==> src/rtl/mc_ctrl_fsm_pkg.sv <==
// ctrl_pkg: shared types and constants for the multicycle main control unit.
// Holds the state encoding, opcode values, ALUOp codes, datapath mux select
// codes, the packed control vector produced by the output decoder, and a
// helper that classifies opcodes as legal or illegal.
package ctrl_pkg;

    // The state encoding is visible on state_o, so the values are fixed.
    typedef enum logic [3:0] {
        IDLE   = 4'd0,
        FETCH  = 4'd1,
        DECODE = 4'd2,
        MEMADR = 4'd3,
        MEMRD  = 4'd4,
        MEMWB  = 4'd5,
        MEMWR  = 4'd6,
        EXEC   = 4'd7,
        ALUWB  = 4'd8,
        BRANCH = 4'd9,
        IMMEX  = 4'd10,
        IMMWB  = 4'd11,
        JUMP   = 4'd12
    } state_t;

    localparam logic [3:0] OPC_RTYPE = 4'b0000;
    localparam logic [3:0] OPC_LW    = 4'b0001;
    localparam logic [3:0] OPC_SW    = 4'b0010;
    localparam logic [3:0] OPC_BEQ   = 4'b0011;
    localparam logic [3:0] OPC_ADDI  = 4'b0100;
    localparam logic [3:0] OPC_ORI   = 4'b0101;
    localparam logic [3:0] OPC_J     = 4'b0110;
    // Stand-in code for anything outside the defined instruction set.
    localparam logic [3:0] OPC_BAD   = 4'b1111;

    localparam logic [1:0] ALUOP_FUNCT = 2'b00;
    localparam logic [1:0] ALUOP_SUB   = 2'b01;
    localparam logic [1:0] ALUOP_ADD   = 2'b10;
    localparam logic [1:0] ALUOP_OR    = 2'b11;

    localparam logic [1:0] SRCB_B     = 2'b00;
    localparam logic [1:0] SRCB_ONE   = 2'b01;
    localparam logic [1:0] SRCB_IMM   = 2'b10;
    localparam logic [1:0] SRCB_SHIMM = 2'b11;

    localparam logic [1:0] PCSRC_ALU    = 2'b00;
    localparam logic [1:0] PCSRC_ALUOUT = 2'b01;
    localparam logic [1:0] PCSRC_JUMP   = 2'b10;

    typedef struct packed {
        logic       pc_write;
        logic       branch;
        logic       iord;
        logic       mem_read;
        logic       mem_write;
        logic       ir_write;
        logic       reg_write;
        logic       mem_to_reg;
        logic       reg_dst;
        logic       alu_src_a;
        logic [1:0] alu_src_b;
        logic [1:0] pc_src;
        logic [1:0] alu_op;
    } ctrl_t;

    function automatic logic op_is_legal(input logic [3:0] op);
        return op <= OPC_J;
    endfunction

endpackage

==> src/rtl/mc_ctrl_fsm_if.sv <==
// mc_ctrl_fsm_if: bundle between the control unit and the datapath.
//   opcode, mem_ready            : datapath -> control
//   control strobes / selects    : control -> datapath
//   state_o, illegal, retired    : control status for debug/monitoring
// Modports: slave = control unit, master = datapath (or testbench).
interface mc_ctrl_fsm_if #(
    parameter int OP_W  = 4,
    parameter int CNT_W = 16
);
    logic [OP_W-1:0]  opcode;
    logic             mem_ready;
    logic             pc_write;
    logic             branch;
    logic             iord;
    logic             mem_read;
    logic             mem_write;
    logic             ir_write;
    logic             reg_write;
    logic             mem_to_reg;
    logic             reg_dst;
    logic             alu_src_a;
    logic [1:0]       alu_src_b;
    logic [1:0]       pc_src;
    logic [1:0]       alu_op;
    logic [3:0]       state_o;
    logic             illegal;
    logic [CNT_W-1:0] retired;

    modport slave (
        input  opcode, mem_ready,
        output pc_write, branch, iord, mem_read, mem_write, ir_write,
               reg_write, mem_to_reg, reg_dst, alu_src_a, alu_src_b,
               pc_src, alu_op, state_o, illegal, retired
    );

    modport master (
        output opcode, mem_ready,
        input  pc_write, branch, iord, mem_read, mem_write, ir_write,
               reg_write, mem_to_reg, reg_dst, alu_src_a, alu_src_b,
               pc_src, alu_op, state_o, illegal, retired
    );
endinterface

==> src/rtl/mc_ctrl_fsm_outdec.sv <==
// mc_ctrl_outdec: purely combinational control-vector decode.
//   state     : current FSM state
//   opc       : normalised 4-bit opcode (selects ADD vs OR in IMMEX)
//   mem_ready : gates ir_write/pc_write in FETCH only
//   ctrl      : full datapath control vector, all zero unless asserted below
module mc_ctrl_outdec
    import ctrl_pkg::*;
(
    input  state_t     state,
    input  logic [3:0] opc,
    input  logic       mem_ready,
    output ctrl_t      ctrl
);

    always_comb begin
        ctrl = '0;
        unique case (state)
            FETCH: begin
                ctrl.mem_read  = 1'b1;
                ctrl.alu_src_b = SRCB_ONE;
                ctrl.alu_op    = ALUOP_ADD;
                // Only latch the instruction and advance PC once memory delivers.
                ctrl.ir_write  = mem_ready;
                ctrl.pc_write  = mem_ready;
            end
            DECODE: begin
                ctrl.alu_src_b = SRCB_SHIMM;
                ctrl.alu_op    = ALUOP_ADD;
            end
            MEMADR: begin
                ctrl.alu_src_a = 1'b1;
                ctrl.alu_src_b = SRCB_IMM;
                ctrl.alu_op    = ALUOP_ADD;
            end
            MEMRD: begin
                ctrl.mem_read = 1'b1;
                ctrl.iord     = 1'b1;
            end
            MEMWB: begin
                ctrl.reg_write  = 1'b1;
                ctrl.mem_to_reg = 1'b1;
            end
            MEMWR: begin
                ctrl.mem_write = 1'b1;
                ctrl.iord      = 1'b1;
            end
            EXEC: begin
                ctrl.alu_src_a = 1'b1;
                ctrl.alu_src_b = SRCB_B;
                ctrl.alu_op    = ALUOP_FUNCT;
            end
            ALUWB: begin
                ctrl.reg_write = 1'b1;
                ctrl.reg_dst   = 1'b1;
            end
            BRANCH: begin
                ctrl.alu_src_a = 1'b1;
                ctrl.alu_src_b = SRCB_B;
                ctrl.alu_op    = ALUOP_SUB;
                ctrl.branch    = 1'b1;
                ctrl.pc_src    = PCSRC_ALUOUT;
            end
            IMMEX: begin
                ctrl.alu_src_a = 1'b1;
                ctrl.alu_src_b = SRCB_IMM;
                ctrl.alu_op    = (opc == OPC_ORI) ? ALUOP_OR : ALUOP_ADD;
            end
            IMMWB: begin
                ctrl.reg_write = 1'b1;
            end
            JUMP: begin
                ctrl.pc_write = 1'b1;
                ctrl.pc_src   = PCSRC_JUMP;
            end
            default: ctrl = '0;
        endcase
    end

endmodule

==> src/rtl/mc_ctrl_fsm.sv <==
// mc_ctrl_fsm: multicycle main control unit.
//   clk   : system clock, rising edge
//   rst_n : synchronous active-low reset
//   bus   : slave side of mc_ctrl_fsm_if (opcode/mem_ready in, control
//           strobes, ALUOp, state_o, sticky illegal flag, retired count out)
// Holds the state register, next-state logic, retired-instruction counter
// and illegal-opcode flag; output decode lives in mc_ctrl_outdec.
module mc_ctrl_fsm
    import ctrl_pkg::*;
#(
    parameter int CNT_W = 16,
    parameter int OP_W  = 4
) (
    input  logic          clk,
    input  logic          rst_n,
    mc_ctrl_fsm_if.slave  bus
);

    state_t           state_reg, state_next;
    logic [CNT_W-1:0] retired_reg;
    logic             illegal_reg;
    logic             retire;
    logic             set_illegal;
    logic [3:0]       opc;
    ctrl_t            ctrl;

    // Collapse the opcode to 4 bits; wider opcodes with any upper bit set
    // are treated as illegal rather than aliasing onto a real instruction.
    always_comb begin
        opc = OPC_BAD;
        if (((bus.opcode >> 4) == '0) && op_is_legal(bus.opcode[3:0]))
            opc = bus.opcode[3:0];
    end

    always_ff @(posedge clk) begin
        if (!rst_n)
            state_reg <= IDLE;
        else
            state_reg <= state_next;
    end

    always_comb begin
        state_next  = state_reg;
        retire      = 1'b0;
        set_illegal = 1'b0;
        unique case (state_reg)
            IDLE:   state_next = FETCH;
            FETCH:  if (bus.mem_ready) state_next = DECODE;
            DECODE: begin
                unique case (opc)
                    OPC_RTYPE:         state_next = EXEC;
                    OPC_LW, OPC_SW:    state_next = MEMADR;
                    OPC_BEQ:           state_next = BRANCH;
                    OPC_ADDI, OPC_ORI: state_next = IMMEX;
                    OPC_J:             state_next = JUMP;
                    default: begin
                        set_illegal = 1'b1;
                        state_next  = FETCH;
                    end
                endcase
            end
            MEMADR: state_next = (opc == OPC_LW) ? MEMRD : MEMWR;
            MEMRD:  if (bus.mem_ready) state_next = MEMWB;
            MEMWR: begin
                if (bus.mem_ready) begin
                    retire     = 1'b1;
                    state_next = FETCH;
                end
            end
            EXEC:   state_next = ALUWB;
            IMMEX:  state_next = IMMWB;
            MEMWB, ALUWB, BRANCH, IMMWB, JUMP: begin
                retire     = 1'b1;
                state_next = FETCH;
            end
            default: state_next = IDLE;
        endcase
    end

    // Counter wraps naturally; the illegal flag only clears on reset.
    always_ff @(posedge clk) begin
        if (!rst_n) begin
            retired_reg <= '0;
            illegal_reg <= 1'b0;
        end else begin
            if (retire)
                retired_reg <= retired_reg + CNT_W'(1);
            if (set_illegal)
                illegal_reg <= 1'b1;
        end
    end

    mc_ctrl_outdec u_outdec (
        .state     (state_reg),
        .opc       (opc),
        .mem_ready (bus.mem_ready),
        .ctrl      (ctrl)
    );

    assign bus.pc_write   = ctrl.pc_write;
    assign bus.branch     = ctrl.branch;
    assign bus.iord       = ctrl.iord;
    assign bus.mem_read   = ctrl.mem_read;
    assign bus.mem_write  = ctrl.mem_write;
    assign bus.ir_write   = ctrl.ir_write;
    assign bus.reg_write  = ctrl.reg_write;
    assign bus.mem_to_reg = ctrl.mem_to_reg;
    assign bus.reg_dst    = ctrl.reg_dst;
    assign bus.alu_src_a  = ctrl.alu_src_a;
    assign bus.alu_src_b  = ctrl.alu_src_b;
    assign bus.pc_src     = ctrl.pc_src;
    assign bus.alu_op     = ctrl.alu_op;
    assign bus.state_o    = state_reg;
    assign bus.illegal    = illegal_reg;
    assign bus.retired    = retired_reg;

endmodule

==> src/flat_wrapper.sv <==
// flat-port wrapper written by rule: the top's interface ports become plain ports
module mc_ctrl_fsm_flat import ctrl_pkg::*;
#(
    parameter int CNT_W = 16,
    parameter int OP_W  = 4
)
  (clk, rst_n, bus_opcode, bus_mem_ready, bus_pc_write, bus_branch, bus_iord, bus_mem_read, bus_mem_write, bus_ir_write, bus_reg_write, bus_mem_to_reg, bus_reg_dst, bus_alu_src_a, bus_alu_src_b, bus_pc_src, bus_alu_op, bus_state_o, bus_illegal, bus_retired);
  mc_ctrl_fsm_if #(.OP_W(OP_W), .CNT_W(CNT_W)) bus_i ();
  input  logic clk;
  input  logic rst_n;
  input wire logic [$bits(bus_i.opcode)-1:0] bus_opcode;
  input wire logic [$bits(bus_i.mem_ready)-1:0] bus_mem_ready;
  output wire logic [$bits(bus_i.pc_write)-1:0] bus_pc_write;
  output wire logic [$bits(bus_i.branch)-1:0] bus_branch;
  output wire logic [$bits(bus_i.iord)-1:0] bus_iord;
  output wire logic [$bits(bus_i.mem_read)-1:0] bus_mem_read;
  output wire logic [$bits(bus_i.mem_write)-1:0] bus_mem_write;
  output wire logic [$bits(bus_i.ir_write)-1:0] bus_ir_write;
  output wire logic [$bits(bus_i.reg_write)-1:0] bus_reg_write;
  output wire logic [$bits(bus_i.mem_to_reg)-1:0] bus_mem_to_reg;
  output wire logic [$bits(bus_i.reg_dst)-1:0] bus_reg_dst;
  output wire logic [$bits(bus_i.alu_src_a)-1:0] bus_alu_src_a;
  output wire logic [$bits(bus_i.alu_src_b)-1:0] bus_alu_src_b;
  output wire logic [$bits(bus_i.pc_src)-1:0] bus_pc_src;
  output wire logic [$bits(bus_i.alu_op)-1:0] bus_alu_op;
  output wire logic [$bits(bus_i.state_o)-1:0] bus_state_o;
  output wire logic [$bits(bus_i.illegal)-1:0] bus_illegal;
  output wire logic [$bits(bus_i.retired)-1:0] bus_retired;
  assign bus_i.opcode = bus_opcode;
  assign bus_i.mem_ready = bus_mem_ready;
  assign bus_pc_write = bus_i.pc_write;
  assign bus_branch = bus_i.branch;
  assign bus_iord = bus_i.iord;
  assign bus_mem_read = bus_i.mem_read;
  assign bus_mem_write = bus_i.mem_write;
  assign bus_ir_write = bus_i.ir_write;
  assign bus_reg_write = bus_i.reg_write;
  assign bus_mem_to_reg = bus_i.mem_to_reg;
  assign bus_reg_dst = bus_i.reg_dst;
  assign bus_alu_src_a = bus_i.alu_src_a;
  assign bus_alu_src_b = bus_i.alu_src_b;
  assign bus_pc_src = bus_i.pc_src;
  assign bus_alu_op = bus_i.alu_op;
  assign bus_state_o = bus_i.state_o;
  assign bus_illegal = bus_i.illegal;
  assign bus_retired = bus_i.retired;
  mc_ctrl_fsm #(.CNT_W(CNT_W), .OP_W(OP_W)) u_core (.clk(clk), .rst_n(rst_n), .bus(bus_i));
endmodule
==> config.mk <==
export PLATFORM = asap7
export DESIGN_NAME = mc_ctrl_fsm_flat
export DESIGN_NICKNAME = d
export VERILOG_FILES = /design/src/rtl/mc_ctrl_fsm_pkg.sv /design/src/rtl/mc_ctrl_fsm_if.sv /design/src/rtl/mc_ctrl_fsm_outdec.sv /design/src/rtl/mc_ctrl_fsm.sv /design/src/flat_wrapper.sv
export SDC_FILE = /design/constraint.sdc
export NUM_CORES = 1
export LEC_CHECK = 0
export BUFFER_PORTS_ARGS = -buffer_cell BUFx2_ASAP7_75t_R
export CORE_UTILIZATION = 50
export CORNER = TC
export CTS_CLUSTER_DIAMETER = 5
export DETAILED_ROUTE_END_ITERATION = 10
export GPL_ROUTABILITY_DRIVEN = 0
export PLACE_DENSITY = 0.75
export SLEW_MARGIN = 0
export SYNTH_ARGS = -nofsm -noshare
export SYNTH_HDL_FRONTEND = slang
export SYNTH_SLANG_ARGS = --single-unit
==> constraint.sdc <==
# times in ps, capacitances in fF
create_clock -name clk -period 596 [get_ports clk]
set_clock_uncertainty 10 [all_clocks]
set_input_delay 89.4 -clock clk [delete_from_list [all_inputs] [get_ports clk]]
set_output_delay 89.4 -clock clk [all_outputs]
set_load 1 [all_outputs]
# After elaboration in Yosys (flattened, before gate mapping)
# Cells that the tools add are included.
dict set report totals {
  regBits 21
  input_bits 7
  elab_cells 65
}
dict set report classes {
  add_sub_neg 1
  n_lt_le_gt_ge 1
  eq_ne 21
  mux 25
  n_reduce_logical 14
}
# operator count
set ops {}
lappend ops {{case mux 4 bit (8 select lines)} 1}
lappend ops {{== test 4 x 3 -> 1 bit (second input constant)} 7}
lappend ops {{== test 4 bit (second input constant)} 5}
lappend ops {{case mux 4 bit (5 select lines)} 1}
lappend ops {{adder 16 x 1 -> 16 bit (second input constant)} 1}
lappend ops {{== test 4 x 2 -> 1 bit (second input constant)} 4}
lappend ops {{two-way mux 4 bit} 4}
lappend ops {{two-way mux 1 bit} 13}
lappend ops {{case mux 2 bit (3 select lines)} 2}
lappend ops {{OR reduction 2 bit} 5}
lappend ops {{== test 4 x 1 -> 1 bit (second input constant)} 2}
lappend ops {{logical NOT 4 bit} 2}
lappend ops {{OR reduction 7 bit} 1}
lappend ops {{inequality test 2 bit (second input constant)} 3}
lappend ops {{OR reduction 3 bit} 2}
lappend ops {{OR reduction 6 bit} 1}
lappend ops {{OR reduction 5 bit} 1}
lappend ops {{less-or-equal comparator 4 x 3 -> 1 bit (second input constant)} 1}
lappend ops {{case mux 1 bit (2 select lines)} 2}
lappend ops {{case mux 2 bit (2 select lines)} 1}
lappend ops {{OR reduction 4 bit} 1}
lappend ops {{AND reduction 3 bit} 1}
lappend ops {{two-way mux 2 bit} 1}

# Depth between registers and ports, before layout
# Gate-level depths: netlist of the first run.
dict set report logic_depth {
  depth_word 6
  depth_mapped 8
  depth_no_buf 6
}

# Cells and area by module
# From an unflattened synthesis of the first run, not the netlist that was laid out.
dict set report hier_totals {
  cells_unflattened 189
  area_unflattened_um2 21.855
}
# module instances cells_per_inst area_each_um2 seq_area_each_um2
set by_module_without_submodules {}
lappend by_module_without_submodules {mc_ctrl_fsm 1 154 18.400 6.124}
lappend by_module_without_submodules {mc_ctrl_outdec 1 35 3.455 0.000}

# Worst setup path after synthesis of the first run
# OpenSTA, ideal clock, no wires.
dict set report synth_timing {
  path_type {input-to-reg}
  from {input bus_mem_ready}
  to {register u_core.retired_reg[14], in the netlist u_core.bus.retired[14]}
  setup_ps 21.0
  arrival_ps 280.6
  required_ps 565.0
  slack_ps 284.4
  path_stages 7
  n_path_buf 1
  cell_sequence {INVx1 > OR4x1 > AO31x2 > BUFx6f > OR4x2 > OR3x1 > AOI21x1}
}
dict set report synth_via {
  elab_chain_cells 2
}
# element line
set synth_rtl {}
lappend synth_rtl {{start, declared} flat_wrapper.sv:12} ;# input wire logic [$bits(bus_i.mem_ready)-1:0] bus_mem_ready;
lappend synth_rtl {{two-way mux 1 bit} mc_ctrl_fsm.sv:65} ;# if (bus.mem_ready) begin
lappend synth_rtl {{case mux 1 bit (2 select lines)} mc_ctrl_fsm.sv:46} ;# unique case (state_reg)
lappend synth_rtl {{end signal, assigned} mc_ctrl_fsm.sv:87} ;# retired_reg <= retired_reg + CNT_W'(1);
lappend synth_rtl {{end, declared} mc_ctrl_fsm.sv:20} ;# logic [CNT_W-1:0] retired_reg;
# No other way between the ends.
# A chain may end at the register's enable or synchronous reset.

# Worst setup path after layout of the first run
dict set report layout_timing {
  from {register u_core.state_reg[0], in the netlist u_core.bus.state_o[0]}
  to {output bus_alu_src_a}
}
dict set report layout_via {
  elab_chain_cells 3
  elab_cells_between_ends 6
  cone_classes {4 x eq/ne; 1 x mux; 1 x reduce/logical}
}
# element line
set layout_rtl {}
lappend layout_rtl {{start, declared} mc_ctrl_fsm.sv:19} ;# state_t state_reg, state_next;
lappend layout_rtl {{start signal, assigned} mc_ctrl_fsm.sv:39} ;# state_reg <= state_next;
lappend layout_rtl {{== test 4 x 2 -> 1 bit (tied with other cells)} mc_ctrl_fsm_outdec.sv:17} ;# unique case (state)
lappend layout_rtl {{OR reduction 4 bit (no source line) *} -}
lappend layout_rtl {{two-way mux 1 bit *} mc_ctrl_fsm_outdec.sv:17}
lappend layout_rtl {{end, declared} flat_wrapper.sv:22} ;# output wire logic [$bits(bus_i.alu_src_a)-1:0] bus_alu_src_a;
# Every way passes the cells marked *; elsewhere a longest branch is shown, timed or not.

==> Implementation_results.wiki, run 1 <==
{| class="wikitable"
! Metric !! Value
|-
| M2 GRT Util || 14.22%
|-
| Cell area after synthesis || 20.19 um2
|-
| Fin crit period || 390.2 ps
|-
| Post-synthesis async set-or-reset flop share || 0%
|-
| Final-report max-slew violation count || 0
|-
| Overall die area || 69.81 um2
|-
| Endpoint arrival time on the critical path || 291 ps
|-
| Root Buffer || BUFx2
|-
| Initial standard-cell utilization of the core || 51.47%
|-
| Flop and latch count out of synthesis || 21
|-
| Clk slew on worst S/H paths || 38 ps
|-
| Number of instances in the synthesized netlist || 166
|-
| Max FFs per register || 16
|-
| Relative max-transition margin || 63.03%
|-
| Total vias in the final route || 1582
|-
| Post-DRT Antenna Nets || 0
|-
| Final Net Count || 210
|-
| Post-cts resize count || 0
|-
| IO Pins || 44
|-
| Share of the clock period used by the worst path after layout || 65.47%
|-
| CTS Buf Count || 3
|-
| Total negative slack for setup checks || 0 ps
|-
| Number of antenna diodes || 0
|-
| Die Span X || 8.355 um
|-
| Power density over the cells || 7031 nW/um2
|-
| Post-CTS setup buffer count || 0
|-
| Core region area || 39.23 um2
|-
| Run status || completed
|-
| Total gr overflow || 0
|-
| Leak Pwr || 23.71 nW
|-
| M4 Use GR || 2.117%
|-
| Worst-path fanout max || 15
|-
| DR WL/cell || 1.500 um
|-
| Number of vias per cell || 6.379
|-
| Drt first-iter violations || 27
|-
| Drt total wl || 372 um
|-
| Hold Buf Count CTS || 0
|-
| Transition at the pin with the smallest max-transition slack || 118.3 ps
|-
| Largest net degree at the start of global routing || 21
|-
| Port Buf Inserts || 43
|-
| Number of global-route vias before repair || 1471
|-
| Main flop type after synthesis || DFFHQNx1
|-
| Proportion of synthesized chip area in sequential cells || 30.32%
|-
| Critical path class || reg -> out
|-
| Count of unique library cells instantiated by Yosys || 35
|-
| Synthesized netlist net count || 173
|-
| FP Rows || 23
|-
| Worst IR drop on VDD || 2.017 mV
|-
| Number of remaining DRC errors || 0
|-
| Number of detailed-route iterations in the first pass || 2
|-
| Worst skew pair latency || 48 ps
|-
| RSZ-0062 raised after global routing || false
|-
| Clock sink count || 21
|-
| Synthesized area divided by synthesized cell count || 0.1216 um2
|-
| Number of violations of the max-capacitance limit || 0
|-
| Max Clock Freq || 2.563 GHz
|-
| Maximum clock insertion buffer count || 2
|-
| # H-tree levels || 1
|-
| Total number of yosys warnings || 1
|-
| Nature of the critical path endpoint || primary output
|-
| Sum of net half-perimeters after detailed placement || 294.1 um
|-
| Busiest metal layer after global routing || M2
|-
| Fillcell total || 249
|-
| Global-route usage over all layers || 6.915%
|-
| Required arrival time at the worst endpoint || 497 ps
|-
| Final number of setup-violating endpoints || 0
|-
| Global-route track usage on M3 || 14.06%
|-
| Count of final hold-check violations || 0
|-
| Die height || 8.355 um
|-
| Fraction of final layout cells with drive strength greater than 1 || 48.51%
|-
| Wire length of the first global-routing pass || 625 um
|-
| Utilization after layout || 60.83%
|-
| Hold crit path type || reg -> reg
|-
| Final total power || 167.8 uW
|-
| Crit start category || flip-flop
|-
| CTS tree || built
|-
| Area overhead of the layout relative to synthesis || 18.20%
|}
-- synthesized netlist by cell type (all sizes together), types with 2 or more instances --
master,n,area [um2]
XNOR2,7,1.137
AND4,3,0.3062
AO221,3,0.4374
AND2,17,1.487
AO21,4,0.3499
OR4,5,0.5249
BUF,11,1.225
DFFHQN,21,6.124
OA21,4,0.4082
INV,27,1.385
AND3,11,0.9769
OR3,14,1.225
NOR3,2,0.3208
NAND2,2,0.1750
OA211,9,1.050
OR2,6,0.5249
NOR2,2,0.1750
OAI21,11,1.283
-- cell usage in the layout, fill, tap and decap left out --
cell,Yosys,layout
BUFx2,6,46
INVx1,22,22
DFFHQNx1,21,21
AND2x2,17,17
OR3x1,14,14
OAI21x1,11,11
AND3x1,10,10
OA211x2,9,9
OR2x2,6,6
XNOR2x2,6,6
OA21x2,4,4
AO21x1,4,4
OR4x1,4,4
AND4x1,3,3
AO221x1,3,3
INVx2,2,2
NOR2x1,2,2
NAND2x1,2,2
NOR3x1,2,2
INVx8,1,1
INVx4,1,1
INVx3,1,1
AO22x1,1,1
AO32x1,1,1
OAI22x1,1,1
XOR2x2,1,1
AOI211x1,1,1
AO31x2,1,1
OR4x2,1,1
AOI21x1,1,1
XNOR2x1,1,1
AND3x2,1,1
BUFx10,0,1
-- power breakdown --
group          internal (mW)  leakage [nW]  switching [mW]
logic                 0.0435          18.6          0.0365
clock network         0.0122         0.512          0.0130
registers             0.0494          4.62          0.0132
-- critical path, stage by stage, from the launching register on --
cell	delay (ps)
DFFHQNx1	108
INVx3	27
AND2x2	33
OR2x2	27
AO22x1	27
BUFx2	21
-- path summary, 6_finish.rpt --
path | slack [ps] | depth (start not counted) | start | to
min reg2reg | 58 | 2 | u_core.bus.illegal | u_core.bus.illegal
max | 206 | 5 | u_core.bus.state_o[0] | bus_alu_src_a
min | 58 | 2 | u_core.bus.illegal | u_core.bus.illegal
max reg2reg | 230 | 6 | u_core.bus.state_o[0] | u_core.bus.retired[8]
-- kinds of logic (layout without fill, tap and decap cells) --
family	count (synthesis)	in the layout	synth area share [%]
DFF	21	21	30.32
xor gates and xnor gates	8	8	6.426
buffers and inverters	38	74	12.92
and+or+nand+nor	62	62	28.30
AOI/OAI and AO/OA	37	37	22.02
-- per-layer routing --
layer | routed length (um) | vias up
M1 | - | 630
M2 | 128 | 826
M3 | 189 | 92
M4 | 29 | 34
M5 | 25 | 0
M6 | 0 | 0
M7 | 0 | -
-- per-stage QoR --
step,area (um2),setup slack (ps),hold WS [ps],instances
after floorplan,20.19,284.4,57.62,166
after global placement,23.44,239.2,57.75,244
after detailed placement,23.44,231.8,59.19,244
after CTS,23.87,207.0,58.64,248
after global routing,23.87,194.2,60.29,248
final,23.87,205.8,57.59,248
-- final cells by class --
cell class	count	area [um2]	area share, %
clock buffers	4	0.4228	1.772
repair buffers	43	3.135	13.13
well taps	46	1.341	5.620
flip-flops and latches	21	6.124	25.66
inverters	27	1.385	5.803
multi-input cells	107	11.46	48.01
Note: power is estimated with default switching activity, not from simulation.
==> run 2, diff against run 1 <==
==> constraint.sdc (replaced) <==
# times in ps, capacitances in fF
create_clock -name clk -period 360 [get_ports clk]
set_clock_uncertainty 10 [all_clocks]
set_input_delay 54 -clock clk [delete_from_list [all_inputs] [get_ports clk]]
set_output_delay 54 -clock clk [all_outputs]
set_load 1 [all_outputs]
==> run 2 against run 1 <==
Against the previous run:
- core utilization up 0.89 points
- critical path depth rose by 1
- global-route usage up 0.21 points
- flip-flop and latch count stayed put
- register-to-register slack worse by 190 ps
- non-clock buffer count is 4 higher
- combinational power grew 84%
- final area up 1.5%
- final cell count up 1.6%
- sequential power up 53%
- via count is 2.3% lower
- hold slack got worse by 28 ps
- highest routed layer unchanged
==> Implementation_results.wiki, run 2 (synthesis gave the netlist of run 1 again) <==
{| class="wikitable"
! Metric !! Value
|-
| Run status || completed
|-
| Worst hold endpoint || u_core.bus.retired[1]
|-
| Worst flop-to-flop path startpoint || u_core.bus.state_o[0]
|-
| Number of instances on the worst hold path || 2 (unchanged)
|-
| DR WL/cell || 1.500 um (unchanged)
|-
| Number of buffers and inverters on the critical path || 3 (+1)
|-
| Most frequent standard cell in the layout excluding fill and tap cells || BUFx2
|-
| Post-cts resize count || 0 (unchanged)
|-
| Nature of the critical path endpoint || primary output
|-
| Wire length of the first global-routing pass || 639 um (+2.2%)
|-
| Endpoint of the worst-slack reg-to-reg timing path || u_core.bus.retired[8]
|-
| Total vias in the final route || 1546 (-2.3%)
|-
| Number of global-route vias before repair || 1511 (+2.7%)
|-
| Total gr overflow || 0 (unchanged)
|-
| Endpoint arrival time on the critical path || 280 ps (-10 ps)
|-
| Total negative slack for setup checks || 0 ps (unchanged)
|-
| Clock sink count || 21 (unchanged)
|-
| FP Rows || 23 (unchanged)
|-
| Area overhead of the layout relative to synthesis || 19.93%
|-
| Number of detailed-route iterations in the first pass || 3 (+1)
|-
| Sum of net half-perimeters after detailed placement || 311.4 um (+5.9%)
|-
| Fin crit period || 344.3 ps
|-
| Number of remaining DRC errors || 0 (unchanged)
|-
| Max FFs per register || 16 (unchanged)
|-
| Crit start category || flip-flop
|-
| RSZ-0062 raised after global routing || false
|-
| Reg-to-reg setup timing slack || 36 ps (-194 ps)
|-
| Overall die area || 69.81 um2 (unchanged)
|-
| Hold Buf Count CTS || 0 (unchanged)
|-
| Leak Pwr || 24.36 nW (+2.7%)
|-
| Fraction of final layout cells with drive strength greater than 1 || 49.51% (+1.0 points)
|-
| Required arrival time at the worst endpoint || 296 ps (-201 ps)
|-
| Die Span X || 8.355 um (unchanged)
|-
| CTS tree || built
|-
| Kind of cell with the highest combined delay on the critical path || flip-flops
|-
| Power density over the cells || 11760 nW/um2 (+67%)
|-
| Transition at the pin with the smallest max-transition slack || 85.60 ps (-32.71 ps)
|-
| Post-CTS setup buffer count || 0 (unchanged)
|-
| Post-DRT Antenna Nets || 0 (unchanged)
|-
| Crit-path cells || BUFx3, AND2x2, OR2x2, INVx1, AO21x1, BUFx2
|-
| Max stage delay on crit path || 86 ps (-21 ps)
|-
| IO Pins || 44 (unchanged)
|-
| Worst-path fanout max || 9 (-6)
|-
| Highest-count cells in the layout ignoring fill and taps || BUFx2, INVx1, DFFHQNx1, AND2x2, OR3x1
|-
| # H-tree levels || 1 (unchanged)
|-
| Die height || 8.355 um (unchanged)
|-
| Max Clock Freq || 2.904 GHz
|-
| Share of the clock period used by the worst path after layout || 95.65%
|-
| Drt first-iter violations || 49 (+81%)
|-
| Hold crit path type || in -> reg
|-
| Final Net Count || 214 (+1.9%)
|-
| Number of cells in the finished layout apart from fillers || 252 (+1.6%)
|-
| Clk slew on worst S/H paths || 38 ps (about the same)
|-
| Depth of the worst register-to-register path || 6 (unchanged)
|-
| Worst IR drop on VDD || 3.017 mV (+50%)
|-
| Core region area || 39.23 um2 (unchanged)
|-
| Final number of setup-violating endpoints || 0 (unchanged)
|-
| Final-report max-slew violation count || 0 (unchanged)
|-
| Number of placed instances, taps included || 248 (+1.6%)
|-
| Largest net degree at the start of global routing || 21 (unchanged)
|-
| Number of vias per cell || 6.135 (-3.8%)
|-
| Slowest stage cell on the critical path || DFFHQNx1
|-
| Number of antenna diodes || 0 (unchanged)
|-
| Critical path class || reg -> out
|-
| Number of violations of the max-capacitance limit || 0 (unchanged)
|-
| Relative max-transition margin || 73.25% (+10 points)
|-
| Drt total wl || 378 um (+1.6%)
|-
| Startpoint of the most critical hold path || rst_n
|-
| Initial standard-cell utilization of the core || 51.47% (unchanged)
|-
| Worst skew pair latency || 48 ps (about the same)
|-
| Root Buffer || BUFx2
|-
| CTS Buf Count || 3 (unchanged)
|-
| Global-route usage over all layers || 7.128% (+0.21 points)
|-
| Port Buf Inserts || 43 (unchanged)
|-
| Maximum clock insertion buffer count || 2 (unchanged)
|-
| Count of final hold-check violations || 0 (unchanged)
|}
[run 2: worst max path at each step]
stage | start | endpoint | slack, ps | cells after the start
2_1_floorplan | u_core.bus.state_o[1] | u_core.bus.retired[14] | 59 | 7
3_3_place_gp | u_core.bus.state_o[0] | u_core.bus.retired[8] | 45 | 6
3_5_place_dp | u_core.bus.state_o[0] | u_core.bus.retired[8] | 39 | 6
4_1_cts | u_core.bus.state_o[0] | bus_reg_write | 16 | 6
5_1_grt | u_core.bus.state_o[0] | bus_reg_write | 6 | 6
6_report | u_core.bus.state_o[0] | bus_reg_write | 16 | 6
[run 2: routing by layer]
| metal | track usage, % | up-vias | routed length [um] |
|---|---|---|---|
| M7 | 0 | - | 0 |
| M6 | 0 | 0 | 0 |
| M5 | 3.494 | 0 | 24 |
| M4 | 2.178 | 34 | 30 |
| M3 | 15.19 | 83 | 196 |
| M2 | 13.90 | 791 | 127 |
| M1 | - | 638 | - |
[run 2: area by class of cell]
type	instances	area, um2
fillers	221	15.02
multi-input cells	107	11.46
inverters	27	1.385
repair buffers	47	3.485
well taps	46	1.341
clock buffers	4	0.4228
flip-flops and latches	21	6.124
[run 2: worst register-to-register path, stage delays in order, from the launching register on]
cell and delay, ps:
DFFHQNx1 89, INVx3 24, OR4x1 42, AO31x2 24
OR4x1 64, XNOR2x2 41, AND2x2 20
[run 2: power by group]
part	switching [mW]	internal, mW	leakage, nW
logic	0.0697	0.0772	19.2
registers	0.0139	0.0817	4.62
clock network	0.0221	0.0203	0.512
total	0.106	0.179	24.4
[run 2: metrics by stage]
step / utilization, % / power, mW / hold slack [ps] / worst slack (ps) / instance area (um2)
4_1_cts: 61.72 / 0.2854 / 30.86 / 16.36 / 24.22
3_3_place_gp: 60.65 / 0.2444 / 57.69 / 45.49 / 23.79
6_report: 61.72 / 0.2847 / 29.71 / 15.68 / 24.22
3_5_place_dp: 60.65 / 0.2457 / 58.01 / 39.10 / 23.79
5_1_grt: 61.72 / 0.2952 / 27.71 / 5.643 / 24.22
2_1_floorplan: - / 0.2147 / 57.62 / 59.04 / 20.19
==> run 3, diff against run 2 <==
--- a/config.mk
+++ b/config.mk
@@ -5,13 +5,14 @@
 export SDC_FILE = /design/constraint.sdc
 export NUM_CORES = 1
 export LEC_CHECK = 0
+export ABC_AREA = 1
 export BUFFER_PORTS_ARGS = -buffer_cell BUFx2_ASAP7_75t_R
-export CORE_UTILIZATION = 50
+export CORE_UTILIZATION = 46
 export CORNER = TC
 export CTS_CLUSTER_DIAMETER = 5
 export DETAILED_ROUTE_END_ITERATION = 10
 export GPL_ROUTABILITY_DRIVEN = 0
-export PLACE_DENSITY = 0.75
+export PLACE_DENSITY = 0.68
 export SLEW_MARGIN = 0
 export SYNTH_ARGS = -nofsm -noshare
 export SYNTH_HDL_FRONTEND = slang
==> run 3 against run 2 <==
Against the previous run:
- area after synthesis increased by 30%
- clock-buffer cell count is the same
- flip-flop and latch count did not move
- largest power group unchanged
- highest routed layer unchanged
==> Implementation_results.wiki, run 3 <==
{| class="wikitable"
! Metric !! Value
|-
| Run status || completed
|-
| Relative max-transition margin || 70.38% (-2.9 points)
|-
| Total number of yosys warnings || 1 (unchanged)
|-
| Max Clock Freq || 2.875 GHz (-1.0%)
|-
| Critical path class || reg -> out
|-
| Startpoint of the most critical hold path || rst_n
|-
| Depth of the worst register-to-register path || 8 (+2)
|-
| Post-CTS setup buffer count || 0 (unchanged)
|-
| CTS tree || built
|-
| Clock sink count || 21 (unchanged)
|-
| # H-tree levels || 1 (unchanged)
|-
| Power density over the cells || 8415 nW/um2 (-28%)
|-
| Number of global-route vias before repair || 1875 (+24%)
|-
| IO Pins || 44 (unchanged)
|-
| Post-synth top area cell || DFFHQNx1
|-
| Fraction of final layout cells with drive strength greater than 1 || 28.16% (-21 points)
|-
| RSZ-0062 raised after global routing || false
|-
| Crit start category || flip-flop
|-
| Worst-path fanout max || 6 (-3)
|-
| Critical path origin || u_core.bus.state_o[3]
|-
| Share of the clock period used by the worst path after layout || 96.61% (+0.97 points)
|-
| Final-report max-slew violation count || 0 (unchanged)
|-
| FP Rows || 27 (+17%)
|-
| Area overhead of the layout relative to synthesis || 16.15%
|-
| Overall die area || 91.34 um2 (+31%)
|-
| Flop and latch count out of synthesis || 21 (unchanged)
|-
| Largest net degree at the start of global routing || 12 (-43%)
|-
| Final number of setup-violating endpoints || 0 (unchanged)
|-
| Drt total wl || 469 um (+24%)
|-
| Main flop type after synthesis || DFFHQNx1
|-
| Hold Buf Count CTS || 0 (unchanged)
|-
| Fin crit period || 347.8 ps (+3.477 ps)
|-
| Leak Pwr || 27.05 nW (+11%)
|-
| Number of vias per cell || 5.864 (-4.4%)
|-
| Number of detailed-route iterations in the first pass || 3 (unchanged)
|-
| Cell types with the highest counts after synthesis || NAND2x1, NOR2x1, INVx1
|-
| Simple logic cell fraction of the synthesized area || 38.90% (+11 points)
|-
| Final Net Count || 285 (+33%)
|-
| Number of instances on the worst hold path || 3 (+1)
|-
| Nature of the critical path endpoint || primary output
|-
| Worst IR drop on VDD || 2.015 mV (-33%)
|-
| Placed instance area || 30.22 um2 (+27%)
|-
| Wire length of the first global-routing pass || 781 um (+22%)
|-
| DR WL/cell || 1.417 um (-5.5%)
|-
| Worst flop-to-flop path startpoint || u_core.bus.state_o[1]
|-
| Global-route usage over all layers || 6.601% (-0.53 points)
|-
| Required arrival time at the worst endpoint || 296 ps (about the same)
|-
| Reg-to-reg setup timing slack || 48 ps (+12 ps)
|-
| Count of final hold-check violations || 0 (unchanged)
|-
| Share of the synthesized area in the top cell type || 23.31% (-7.0 points)
|-
| Endpoint arrival time on the critical path || 284 ps (+3 ps)
|-
| Max FFs per register || 16 (unchanged)
|-
| Drt first-iter violations || 32 (-35%)
|-
| Maximum clock insertion buffer count || 2 (unchanged)
|-
| Die height || 9.557 um (+14%)
|-
| Number of violations of the max-capacitance limit || 0 (unchanged)
|-
| Total negative slack for setup checks || 0 ps (unchanged)
|-
| Synthesized area divided by synthesized cell count || 0.1113 um2 (-8.5%)
|-
| Number of placed instances, taps included || 327 (+32%)
|-
| Total gr overflow || 0 (unchanged)
|-
| Dominant cells by area after synthesis || DFFHQNx1, NAND2x1, NOR2x1, AOI21x1, XOR2x2
|-
| Root Buffer || BUFx2
|-
| Cell area after synthesis || 26.27 um2 (+30%)
|-
| Most frequent standard cell in the layout excluding fill and tap cells || BUFx2
|-
| Die Span X || 9.557 um (+14%)
|-
| Area share of fa/ha/maj cells after synthesis || 0% (unchanged)
|-
| Post-synthesis async set-or-reset flop share || 0% (unchanged)
|-
| CTS Buf Count || 3 (unchanged)
|-
| Main combinational cell family by area after synthesis || simple AND/OR/NAND/NOR gates
|-
| Number of antenna diodes || 0 (unchanged)
|-
| Post-cts resize count || 0 (unchanged)
|-
| Proportion of synthesized chip area in sequential cells || 23.31% (-7.0 points)
|-
| Core region area || 54.72 um2 (+39%)
|-
| Total vias in the final route || 1941 (+26%)
|-
| Worst skew pair latency || 47 ps (about the same)
|-
| Count of unique library cells instantiated by Yosys || 28 (-20%)
|-
| Clk slew on worst S/H paths || 34 ps (-3 ps)
|-
| Port Buf Inserts || 43 (unchanged)
|-
| Synthesized netlist net count || 243 (+40%)
|-
| Hold crit path type || in -> reg
|-
| Sum of net half-perimeters after detailed placement || 401.4 um (+29%)
|-
| Post-synthesis compound-gate area fraction || 21.03% (-0.99 points)
|-
| Final total power || 256.8 uW (-9.8%)
|-
| Number of instances in the synthesized netlist || 236 (+42%)
|-
| Share of the synthesized netlist area taken by xor and xnor gates || 6.104% (-0.32 points)
|-
| Post-DRT Antenna Nets || 0 (unchanged)
|-
| Post-layout instance area || 30.52 um2 (+26%)
|-
| Highest-count cells in the layout ignoring fill and taps || BUFx2, NAND2x1, NOR2x1, INVx1, AOI21x1
|-
| Number of remaining DRC errors || 0 (unchanged)
|-
| Transition at the pin with the smallest max-transition slack || 94.78 ps (+9.186 ps)
|-
| Number of cells in the finished layout apart from fillers || 331 (+31%)
|-
| Initial standard-cell utilization of the core || 48.01% (-3.5 points)
|}
[run 3: final timing paths]
check	endpoint
worst max register to register	u_core.bus.retired[12]
worst min-delay path	u_core.bus.retired[10]
worst max-delay path	bus_alu_src_a
worst min register to register	u_core.bus.illegal
[run 3: final cells by class]
class	count	area (um2)
Inverter	38	1.866
Timing Repair Buffer	45	3.310
Fill cell	355	24.20
Tap cell	54	1.575
Sequential cell	21	6.124
Clock buffer	4	0.2916
Multi-Input combinational cell	169	17.35
[run 3: stage by stage]
stage                     hold slack, ps  utilization [%]  worst slack (ps)
final                              22.53            55.77             12.20
after global routing               21.93            55.77             1.006
after CTS                          20.62            55.77             10.83
after detailed placement           43.74            55.24             48.64
after global placement             43.99            55.24             54.84
after floorplan                    42.08                -             75.88
[run 3: cells by family after synthesis]
logic type | after synthesis
xor+xnor | 10
simple gates | 109
buf+inv | 46
flops | 21
compound gates | 50
[run 3: critical path, stage by stage, from the launching register on]
cell and delay, ps:
DFFHQNx1 87, INVx2 24, NAND2x1 31, NOR2x1 35, AO221x1 38, BUFx2 21
[run 3: power by group]
group | leakage [nW] | switching (mW) | internal [mW]
combinational | 22.2 | 0.0777 | 0.0553
sequential | 4.61 | 0.0128 | 0.0792
clock | 0.273 | 0.0204 | 0.0114
total | 27.0 | 0.111 | 0.146
[run 3: routing by layer]
layer	track usage, %	vias to the layer above	wire length (um)	share of wire (%)
M1	-	817	-	-
M2	14.92	992	189	40
M3	12.91	99	219	47
M6	0	0	0	0
M7	0	-	0	0
M5	2.543	0	26	5.5
M4	1.654	33	33	7.0
